--- src/rtl/irq_capture_pkg.sv ---
`default_nettype none
// irq_capture_pkg: shared widths and vector/index types for the request-capture stage.
// Rev 1.0
package irq_capture_pkg;
  localparam int WIDTH = 8;
  localparam int IDX_W = 3;

  typedef logic [WIDTH-1:0] req_vec_t;
  typedef logic [IDX_W-1:0] req_idx_t;
endpackage
`default_nettype wire

--- src/rtl/sync_2ff_v.sv ---
`default_nettype none
// sync_2ff_v: vector-wide two-flop synchronizer, both stages async-reset to 0.
// Rev 1.0
module sync_2ff_v #(
  parameter int W = 8
) (
  input  logic         i_clk,
  input  logic         i_rst_n,
  input  logic [W-1:0] i_d,
  output logic [W-1:0] o_q
);
  logic [W-1:0] r_meta;
  logic [W-1:0] r_sync;

  always_ff @(posedge i_clk or negedge i_rst_n) begin
    if (!i_rst_n) begin
      r_meta <= '0;
      r_sync <= '0;
    end else begin
      r_meta <= i_d;
      r_sync <= r_meta;
    end
  end

  assign o_q = r_sync;
endmodule
`default_nettype wire

--- src/rtl/irq_request_capture_v.sv ---
`default_nettype none
// irq_request_capture_v: rising-edge request capture into ack-cleared pending bits with
// sticky lost flags. Optional input synchronizer: IRQ_CAPTURE_SYNC_EN. Rev 1.0
module irq_request_capture_v
  import irq_capture_pkg::*;
(
  input  logic             i_clk,
  input  logic             i_rst_n,
  input  logic [WIDTH-1:0] i_req,
  input  logic [WIDTH-1:0] i_mask,
  input  logic             i_ack,
  input  logic [IDX_W-1:0] i_ack_idx,
  input  logic             i_lost_clr,
  output logic [WIDTH-1:0] o_pending,
  output logic             o_valid,
  output logic [WIDTH-1:0] o_lost
);
  req_vec_t w_sync;
  req_vec_t w_edge;
  req_vec_t w_ack_vec;
  req_vec_t w_pend_nxt;
  req_vec_t w_lost_evt;
  req_vec_t r_prev;
  req_vec_t r_pending;
  req_vec_t r_lost;
  logic     r_valid;

`ifdef IRQ_CAPTURE_SYNC_EN
  sync_2ff_v #(
    .W (WIDTH)
  ) u_sync (
    .i_clk   (i_clk),
    .i_rst_n (i_rst_n),
    .i_d     (i_req),
    .o_q     (w_sync)
  );
`else
  assign w_sync = i_req;
`endif

  always_comb begin
    w_ack_vec = '0;
    if (i_ack) w_ack_vec[i_ack_idx] = 1'b1;
  end

  // prev tracks sync regardless of mask, so unmasking a held-high line is not an event
  assign w_edge     = w_sync & ~r_prev & i_mask;
  assign w_pend_nxt = w_edge | (r_pending & ~w_ack_vec);
  assign w_lost_evt = w_edge & r_pending & ~w_ack_vec;

  always_ff @(posedge i_clk or negedge i_rst_n) begin
    if (!i_rst_n) begin
      r_prev    <= '0;
      r_pending <= '0;
      r_valid   <= 1'b0;
      r_lost    <= '0;
    end else begin
      r_prev    <= w_sync;
      r_pending <= w_pend_nxt;
      r_valid   <= |w_pend_nxt;
      r_lost    <= (i_lost_clr ? '0 : r_lost) | w_lost_evt;
    end
  end

  assign o_pending = r_pending;
  assign o_valid   = r_valid;
  assign o_lost    = r_lost;
endmodule
`default_nettype wire

--- config.mk ---
export PLATFORM = asap7
export DESIGN_NAME = irq_request_capture_v
export DESIGN_NICKNAME = d
export VERILOG_FILES = /design/src/rtl/irq_capture_pkg.sv /design/src/rtl/sync_2ff_v.sv /design/src/rtl/irq_request_capture_v.sv
export SDC_FILE = /design/constraint.sdc
export NUM_CORES = 1
export LEC_CHECK = 0
export BUFFER_PORTS_ARGS = -buffer_cell BUFx2_ASAP7_75t_R
export CORE_MARGIN = 1
export CORE_UTILIZATION = 49
export CORNER = TC
export DETAILED_ROUTE_END_ITERATION = 6
export HOLD_SLACK_MARGIN = 3.0
export PLACE_DENSITY = 0.83
export RECOVER_POWER = 25
export SLEW_MARGIN = 10
export SYNTH_ARGS = -nofsm -noshare
export SYNTH_HDL_FRONTEND = slang
export SYNTH_SLANG_ARGS = --single-unit
--- constraint.sdc ---
# times in ps, capacitances in fF
create_clock -name i_clk -period 210 [get_ports i_clk]
set_input_delay 10.5 -clock i_clk [delete_from_list [all_inputs] [get_ports i_clk]]
set_output_delay 10.5 -clock i_clk [all_outputs]
set_load 1 [all_outputs]
==> metrics.md, run 1 <==
| Metric | Value |
|---|---|
| Sw frac | between 30% and 40% |
| Die W | 7.35 um |
| Final hold viol count | 0 |
| Setup violators final | 0 |
| I/O Buffers | 39 |
| Clock root buffer | BUFx2 |
| # nets final | 215 |
| Top-count cell post-synth | DFFASRHQNx1 |
| Cell Rows | 19 |
| IO Pins | 40 |
| Outcome | completed |
| Internal | 0.181 mW |
| Reg power frac | 49.6% |
| Final Cycle Share | 93.6% |
| Top post-synthesis cells by count | DFFASRHQNx1, INVx1, AND3x1 |
| Post-CTS Setup Bufs | 0 |
| Sequential area share after synthesis | 67.6% |
| Clock Skews | roughly 5.4 ps |
| Post-synthesis cell type count | 16 |
| Initial Util | roughly half |
| DIE AREA | 54.0 sq um |
| Clock Sink Count | 25 |
| FF-to-FF path depth | 4 |
| Crit start category | register |
| Worst EP arrival | 249 ps |
| Sw Pwr | about 0.083 mW |
| Vias/cell | between 5 and 6 |
| First-pass GRT wire length | about 530 um |
| Leading area contributor after synthesis | DFFASRHQNx1 |
| Die Y | 7.35 um |
| CTS Buf Count | 3 |
| Power Dens Cells | 11800 nW/um^2 |
| Worst slew pin tran | 105 ps |
| Routed Wire Length | between 300 and 400 um |
| Synth warnings | 1 |
| Class of the worst hold path | input pin to register |
| Critical Path RT | 263 ps |
| Max clock buf depth | 2 |
| Clock share of power | 23.1% |
| Crit-path max FO | 2 |
| Worst relative slew slack | 67.1% |
| GP Congestion | 0.503 |
| Reg2Reg Launch Point | r_prev[1]$_DFF_PN0_ |
| 1st-iter DRT viols | 40 |
| Reg clk slew, reported paths | 44 ps |
| Synth top area share | between 60% and 70% |
| DRC viols | 0 |
| Worst IR Drop VDD | 0.00733 V |
| Mapped cell area | 14.0 sq um |
| Prevailing post-synth register cell | DFFASRHQNx1 |
| H-tree depth | 1 |
| Seq cells post-synth | 25 |
| Final core utilization | 82.2% |
| Leakage | 14.1 nW |
| Setup total negative slack | 0 ps |
| Routed Antenna Nets | 0 |
| Max-cap violations | 0 |
| Setup CP Type | register to register |
| Minimum clock period | 197 ps |
| Core area | ~27 sq um |
| Avg Cell Area, Syn | 0.169 sq um |
| Critical path launch point | r_prev[1]$_DFF_PN0_ |
| Post-CTS Resized | 0 |
| RSZ-0062 raised after global routing | false |
| Worst-Skew Late Latency | 50 ps |
| # diodes | 0 |
| Router iterations before antenna repair | 3 |
| Top post-synthesis cells by area | DFFASRHQNx1, INVx1, AO32x1, AND3x1, OR4x1 |
| Total grt overflow | 0 |
| WL/cell | between 1 and 1.5 um |
| CTS tree | built |
| Critical path endpoint category | register |
| Ratio of cells with drive above 1 in the final layout | between 40% and 50% |
| Asr flop ratio synth | 100% |
| Pins Over Slew Limit | 0 |
| Total power | 0.264 mW |
| Comb pwr share | 27.3% |
| GRT Total Usage | 8.07% |
| P&R area growth vs syn | 59.1% |
| Vias after detailed routing | 1218 |
| Hold wc startpoint | i_req[5] |
| Largest net degree at the start of global routing | 26 |
| Count of mapped cells out of synthesis | 83 |
| Vias in the first global route | 1229 |
| Fmax achieved | 5.09 GHz |
| Hpwl dp | 228 um |
| Hold depth | 4 |
==> worst max-delay path: stages, from the launching register on <==
cell and delay (ps):
DFFASRHQNx1 65, AND3x1 23, AO21x2 28, OR4x1 36, OR5x1 46
==> power groups by stage <==
stage          Combinational (mW)  Clock (mW)  Sequential (mW)
2_1_floorplan              0.0307           0            0.134
3_3_place_gp               0.0574           0            0.135
3_5_place_dp               0.0584           0            0.135
4_1_cts                    0.0701      0.0610            0.131
5_1_grt                    0.0759      0.0651            0.132
6_report                   0.0720      0.0609            0.131
==> per-stage QoR <==
stage	setup WS [ps]	hold slack [ps]	cells	instance area, sq um
2_1_floorplan	22.8	-10.7	107	15.1
3_3_place_gp	11.8	17.0	184	19.0
3_5_place_dp	10.3	17.1	184	19.0
4_1_cts	14.6	3.04	225	22.0
5_1_grt	11.4	3.25	229	22.3
6_report	13.4	4.80	229	22.3
==> cell type report <==
type | instances | area, sq um
clock buffers | 3 | 0.219
clock inverters | 1 | 0.0875
fillers | 103 | 4.83
inverters | 21 | 0.948
multi-input cells | 36 | 3.56
flip-flops and latches | 25 | 9.48
well taps | 38 | 1.11
tie cells | 25 | 1.09
repair buffers | 80 | 5.83
==> state kept, by name, summed over array words and instances (netlist names) <==
name and count:
o_pending 8, o_lost 8, r_prev 8, o_valid 1
==> layout by cell type, fill, tap and decap left out <==
master and count:
OR3x1 3, INVx1 19, NAND2x1 1, AND4x1 1, INVx2 2, TIEHIx1 25
OR4x1 5, AO21x2 3, INVx4 1, OR5x1 1, AND3x1 8, AO32x1 7
AO22x1 1, AO21x1 4, BUFx2 83, DFFASRHQNx1 25, NOR2x1 1, OR2x2 1
==> kinds of logic after synthesis <==
family | synth area share [%]
other | 0.312
and+or+nand+nor | 13.9
AOI/OAI and AO/OA | 11.4
DFF | 67.6
buffers and inverters | 6.76
==> final timing paths <==
check                           slack (ps)                     end
max in group asynchronous              165  o_pending[4]$_DFF_PN0_
min in group asynchronous               13     o_lost[1]$_DFF_PN0_
worst max register to register          13       o_valid$_DFF_PN0_
worst min register to register          66     o_lost[6]$_DFF_PN0_
worst min-delay path                     5     r_prev[5]$_DFF_PN0_
worst max-delay path                    13       o_valid$_DFF_PN0_
==> metal layers <==
layer  track usage, %  routed length, um  up-vias
M1                  -                  -      473
M2               14.6                 99      651
M3               18.6                180       70
M4               2.74                 28       24
M5               3.29                 19        0
M6                  0                  0        0
M7                  0                  0        -
==> timing repair <==
action,4_1_cts,5_1_grt
hold buffers,37,4
endpoints found under the hold margin,49,4
endpoints found under the setup margin,0,0
(Power assumes the default switching activity.)
==> inputs of run 2 (changes only) <==
--- a/config.mk
+++ b/config.mk
@@ -6,6 +6,7 @@
 export NUM_CORES = 1
 export LEC_CHECK = 0
 export BUFFER_PORTS_ARGS = -buffer_cell BUFx2_ASAP7_75t_R
+export CORE_ASPECT_RATIO = 1.2
 export CORE_MARGIN = 1
 export CORE_UTILIZATION = 49
 export CORNER = TC
==> metrics.md, run 2 (synthesis results as in run 1) <==
| Metric | Value |
|---|---|
| Outcome | completed |
| DR top layer | M5 |
| First-pass GRT wire length | 534 um (+0.75%) |
| Setup violators final | 0 (unchanged) |
| Vias after detailed routing | 1223 (+0.41%) |
| Worst relative slew slack | 67.5% (+0.41 points) |
| Placed insts | 188 (+2.2%) |
| Cell Rows | 21 (+2) |
| DRC viols | 0 (unchanged) |
| CTS Buf Count | 3 (unchanged) |
| Pins Over Slew Limit | 0 (unchanged) |
| Most common cell after layout, fill and taps aside | BUFx2 |
| Worst-Skew Late Latency | 49 ps (about the same) |
| Reg clk slew, reported paths | 40 ps (-4 ps) |
| Fillers | 128 (+24%) |
| Router iterations before antenna repair | 4 (+1) |
| P&R area growth vs syn | 58.7% |
| IO Pins | 40 (unchanged) |
| Leakage | 14.1 nW (-0.48%) |
| H-tree depth | 1 (unchanged) |
| R2r setup slk | 10 ps (-3 ps) |
| Worst EP arrival | 246 ps (-3 ps) |
| M3 wire length | 163 um (-9.4%) |
| Clock Skews | 4.11 ps (-1.32 ps) |
| Worst IR Drop VDD | 0.00686 V (-6.5%) |
| Setup CP Type | register to register |
| Largest net degree at the start of global routing | 26 (unchanged) |
| Minimum clock period | 200 ps (+3.37 ps) |
| Critical path endpoint category | register |
| Critical Path RT | 257 ps (-6 ps) |
| Max-cap violations | 0 (unchanged) |
| Class of the worst hold path | input pin to register |
| Reg2Reg Launch Point | r_prev[1]$_DFF_PN0_ |
| Hold buffer count at CTS | 37 (unchanged) |
| 1st-iter DRT viols | 37 (-7.5%) |
| RSZ-0062 raised after global routing | false |
| Clock Sink Count | 25 (unchanged) |
| Clock root buffer | BUFx2 |
| Final Cycle Share | 95.2% (+1.6 points) |
| Post-CTS Resized | 0 (unchanged) |
| Final hold viol count | 0 (unchanged) |
| Commonest cells after routing, fill and taps aside | BUFx2, DFFASRHQNx1, TIEHIx1 |
| PnR worst setup slack | 10.0 ps (-3.37 ps) |
| Crit start category | register |
| Die Y | 7.86 um (+7.0%) |
| FF-to-FF path depth | 4 (unchanged) |
| M4 wire len | 35 um (+25%) |
| Worst slack, placed | 9.13 ps (-1.16 ps) |
| WL M2 | 106 um (+7.1%) |
| Core area | 27.3 sq um (+0.38%) |
| Routed Antenna Nets | 0 (unchanged) |
| CP Capture Point | o_valid$_DFF_PN0_ |
| I/O Buffers | 39 (unchanged) |
| CTS tree | built |
| # diodes | 0 (unchanged) |
| Worst slew pin tran | 104 ps (-1.31 ps) |
| Power Dens Cells | 12500 nW/um^2 (+5.3%) |
| Critical path launch point | r_prev[1]$_DFF_PN0_ |
| Crit-path max FO | 2 (unchanged) |
| Fmax achieved | 5.00 GHz (-1.7%) |
| GRT Total Usage | 7.76% (-0.32 points) |
| Setup total negative slack | 0 ps (unchanged) |
| Die W | 6.88 um (-6.3%) |
| Vias/cell | 5.34 (+0.41%) |
| Max clock buf depth | 2 (unchanged) |
| Initial Util | 51.5% (-0.19 points) |
| Routed Wire Length | 322 um (-1.8%) |
| Final cell count without fillers | 229 (unchanged) |
| Vias in the first global route | 1267 (+3.1%) |
| DIE AREA | 54.1 sq um (+0.17%) |
| Hpwl dp | 225 um (-1.3%) |
| GP Congestion | 0.525 (+4.4%) |
| WL/cell | 1.41 um (-1.8%) |
| Post-CTS Setup Bufs | 0 (unchanged) |
| # nets final | 211 (-1.9%) |
| Ratio of cells with drive above 1 in the final layout | 46.0% (-1.1 points) |
| R2r endpoint | o_valid$_DFF_PN0_ |
| Total grt overflow | 0 (unchanged) |
==> run 2: changes by cell type in the layout (fill, tap and decap cells not counted) <==
| cell | delta |
|---|---|
| BUFx10 | +1 |
| BUFx2 | -4 |
| INVx4 | -1 |
==> run 2: worst max-delay path, cell delays in order, from the launching register on <==
cell,delay [ps]
DFFASRHQNx1,64
AND3x1,23
AO21x2,27
OR4x1,37
OR5x1,46
==> run 2: how the worst min path moves through the flow <==
stage                         from  slack (ps)             endpoint  cells after the start
final                     i_req[0]           6  r_prev[0]$_DFF_PN0_                      4
after global routing      i_req[2]           5  r_prev[2]$_DFF_PN0_                      4
after CTS                 i_req[2]           4  r_prev[2]$_DFF_PN0_                      4
after detailed placement  i_req[2]          17  r_prev[2]$_DFF_PN0_                      1
after global placement    i_req[1]          17  r_prev[1]$_DFF_PN0_                      1
after floorplan            i_rst_n         -11  o_lost[0]$_DFF_PN0_                      0
==> run 2: cell type report <==
cell class                      instances  area [sq um]  area share, %
Sequential cell                        25          9.48           42.6
Timing Repair Buffer                   76          5.54           24.9
Multi-Input combinational cell         36          3.56           16.0
Tap cell                               42          1.22           5.50
Tie cell                               25          1.09           4.91
Inverter                               21         0.948           4.26
Clock buffer                            4         0.423           1.90
==> run 2: where the power goes <==
part | switching [mW] | total (mW) | internal (mW) | leakage, nW
sequential | 0.00430 | 0.131 | 0.127 | 4.40
combinational | 0.0350 | 0.0709 | 0.0359 | 9.17
clock | 0.0407 | 0.0755 | 0.0348 | 0.512
total | 0.0800 | 0.277 | 0.197 | 14.1
==> run 2: routing by layer <==
metal	global-route usage [%]	vias up
M7	0	-
M6	0	0
M5	3.55	0
M4	3.24	27
M3	17.4	92
M2	13.9	639
M1	-	465
==> run 2: per-stage QoR <==
step                hold slack (ps)  cell area (sq um)  utilization [%]  total power [mW]
floorplan                     -10.7               15.1                -             0.165
CTS                            4.31               22.3             81.7             0.277
global placement               17.0               19.1             70.3             0.192
global route                   5.12               22.3             81.7             0.285
detailed placement             17.2               19.1             70.3             0.193
finish                         6.35               22.3             81.7             0.277
==> inputs of run 3 (changes only) <==
--- a/config.mk
+++ b/config.mk
@@ -8,11 +8,11 @@
 export BUFFER_PORTS_ARGS = -buffer_cell BUFx2_ASAP7_75t_R
 export CORE_ASPECT_RATIO = 1.2
 export CORE_MARGIN = 1
-export CORE_UTILIZATION = 49
+export CORE_UTILIZATION = 44
 export CORNER = TC
 export DETAILED_ROUTE_END_ITERATION = 6
 export HOLD_SLACK_MARGIN = 3.0
-export PLACE_DENSITY = 0.83
+export PLACE_DENSITY = 0.79
 export RECOVER_POWER = 25
 export SLEW_MARGIN = 10
 export SYNTH_ARGS = -nofsm -noshare
==> constraint.sdc (replaced) <==
# times in ps, capacitances in fF
create_clock -name i_clk -period 163 [get_ports i_clk]
set_input_delay 8.15 -clock i_clk [delete_from_list [all_inputs] [get_ports i_clk]]
set_output_delay 8.15 -clock i_clk [all_outputs]
set_load 1 [all_outputs]
==> metrics.md, run 3 (synthesis results as in run 1) <==
| Metric | Value |
|---|---|
| Vias/cell | 5.27 (-1.4%) |
| Leakage | 16.0 nW (+13%) |
| Max clock buf depth | 2 (unchanged) |
| Commonest cells after routing, fill and taps aside | BUFx2, DFFASRHQNx1, TIEHIx1 |
| Crit path max-delay family | simple AND/OR/NAND/NOR gates |
| 1st-iter DRT viols | 46 (+24%) |
| Largest net degree at the start of global routing | 26 (unchanged) |
| Setup CP Type | register to register |
| CP bufs+invs | 0 (unchanged) |
| WL/cell | 1.41 um (+0.26%) |
| Setup total negative slack | -72.8 ps (-72.8 ps) |
| Die W | 7.15 um (+3.9%) |
| Vias in the first global route | 1309 (+3.3%) |
| H-tree depth | 1 (unchanged) |
| Worst-Skew Late Latency | 50 ps (about the same) |
| Power Dens Cells | 15300 nW/um^2 (+23%) |
| Core area | 30.2 sq um (+11%) |
| CTS tree | built |
| Crit start category | register |
| DRC viols | 0 (unchanged) |
| DIE AREA | 58.6 sq um (+8.2%) |
| R2r setup slk | -30 ps (-40 ps) |
| Cell Rows | 22 (+4.8%) |
| Final hold viol count | 0 (unchanged) |
| Pins Over Slew Limit | 0 (unchanged) |
| Crit-path max FO | 2 (unchanged) |
| # nets final | 224 (+6.2%) |
| Routed Wire Length | 344 um (+6.8%) |
| Fin Hold WS | 4.81 ps (-1.53 ps) |
| Max-cap violations | 0 (unchanged) |
| Failing checks | negative setup slack |
| Slowest Stage Delay on Critical Path | 64 ps (about the same) |
| Reg clk slew, reported paths | 40 ps (about the same) |
| GRT Total Usage | 7.45% (-0.30 points) |
| Critical path endpoint category | register |
| Most common cell after layout, fill and taps aside | BUFx2 |
| RSZ-0062 raised after global routing | true |
| Outcome | complete, but fails checks |
| I/O Buffers | 39 (unchanged) |
| Die Y | 8.19 um (+4.1%) |
| Hpwl dp | 239 um (+6.6%) |
| Reg2Reg Launch Point | r_prev[0]$_DFF_PN0_ |
| Worst slew pin tran | 110 ps (+5.48 ps) |
| Routed Antenna Nets | 0 (unchanged) |
| IO Pins | 40 (unchanged) |
| Hold wc startpoint | i_req[5] |
| Hold depth | 4 (unchanged) |
| Class of the worst hold path | input pin to register |
| CTS Buf Count | 3 (unchanged) |
| PnR worst setup slack | -29.5 ps (-39.6 ps) |
| Final Cycle Share | 118% (+23 points) |
| Minimum clock period | 193 ps (-7.45 ps) |
| Ratio of cells with drive above 1 in the final layout | 50.0% (+4.0 points) |
| Fmax achieved | 5.19 GHz (+3.9%) |
| Worst IR Drop VDD | 0.00803 V (+17%) |
| Critical Path RT | 209 ps (-47 ps) |
| Worst relative slew slack | 65.8% (-1.7 points) |
| Sequence of cells on the critical path | AND3x1 -> AO21x2 -> OR4x1 -> OR5x1 |
| Min-Delay Endpoint | r_prev[5]$_DFF_PN0_ |
| Total power | 0.362 mW (+30%) |
| Clock root buffer | BUFx2 |
| Worst EP arrival | 239 ps (-8 ps) |
| # diodes | 0 (unchanged) |
| Router iterations before antenna repair | 3 (-1) |
| R2r endpoint | o_valid$_DFF_PN0_ |
| First-pass GRT wire length | 551 um (+3.2%) |
| Clock Sink Count | 25 (unchanged) |
| Initial Util | 46.5% (-5.0 points) |
| P&R area growth vs syn | 68.6% |
| Total grt overflow | 0 (unchanged) |
| Clock Skews | 4.79 ps (+0.683 ps) |
| FF-to-FF path depth | 4 (unchanged) |
| Slowest-stage cell, CP | DFFASRHQNx1 |
| Setup violators final | 5 (+5) |
| Vias after detailed routing | 1285 (+5.1%) |
| GP Congestion | 0.541 (+3.1%) |
[run 3: through the flow]
step	worst slack, ps	cell area [sq um]	instances	util [%]
2_1_floorplan	-14.3	15.1	107	-
3_3_place_gp	-23.3	19.7	196	65.4
3_5_place_dp	-25.4	19.7	196	65.4
4_1_cts	-27.2	23.4	243	77.7
5_1_grt	-32.6	23.6	244	78.4
6_report	-29.5	23.6	244	78.4
[run 3: how the worst max path moves through the flow]
stage,startpoint,endpoint,slack [ps],cells after the start
2_1_floorplan,r_prev[0]$_DFF_PN0_,o_valid$_DFF_PN0_,-14,4
3_3_place_gp,i_ack,o_valid$_DFF_PN0_,-23,6
3_5_place_dp,i_ack_idx[0],o_valid$_DFF_PN0_,-25,6
4_1_cts,r_prev[1]$_DFF_PN0_,o_valid$_DFF_PN0_,-27,4
5_1_grt,r_prev[1]$_DFF_PN0_,o_valid$_DFF_PN0_,-33,4
6_report,r_prev[0]$_DFF_PN0_,o_valid$_DFF_PN0_,-30,4
[run 3: cell type report]
cell class	instances	area, sq um
well taps	44	1.28
tie cells	25	1.09
clock buffers	4	0.292
fillers	136	6.50
repair buffers	89	6.98
flip-flops and latches	25	9.48
inverters	21	0.962
multi-input cells	36	3.56
[run 3: worst register-to-register path, stage by stage, from the launching register on]
cell and delay, ps:
DFFASRHQNx1 64, AND3x1 22, AO21x2 27, OR4x1 38
OR5x1 38
[run 3: power by group]
group	internal, mW	switching (mW)	total (mW)
clock	0.0251	0.0522	0.0773
sequential	0.163	0.00626	0.169
combinational	0.0658	0.0491	0.115
total	0.254	0.108	0.362
[run 3: per-layer routing]
layer  part of all wire [%]  GRT usage (%)  wire, um
M2                       29           13.4       101
M3                       53           16.0       182
M4                       11           2.94        39
M5                      5.8           4.08        20
M6                        0              0         0
M7                        0              0         0
[run 3: repair_timing]
action / 4_1_cts / 5_1_grt
setup buffers: 1 / 1
endpoints found under the hold margin: 49 / 0
endpoints found under the setup margin: 7 / 11
pin swaps: 2 / 1
hold buffers: 42 / 0
resized for setup: 9 / 6
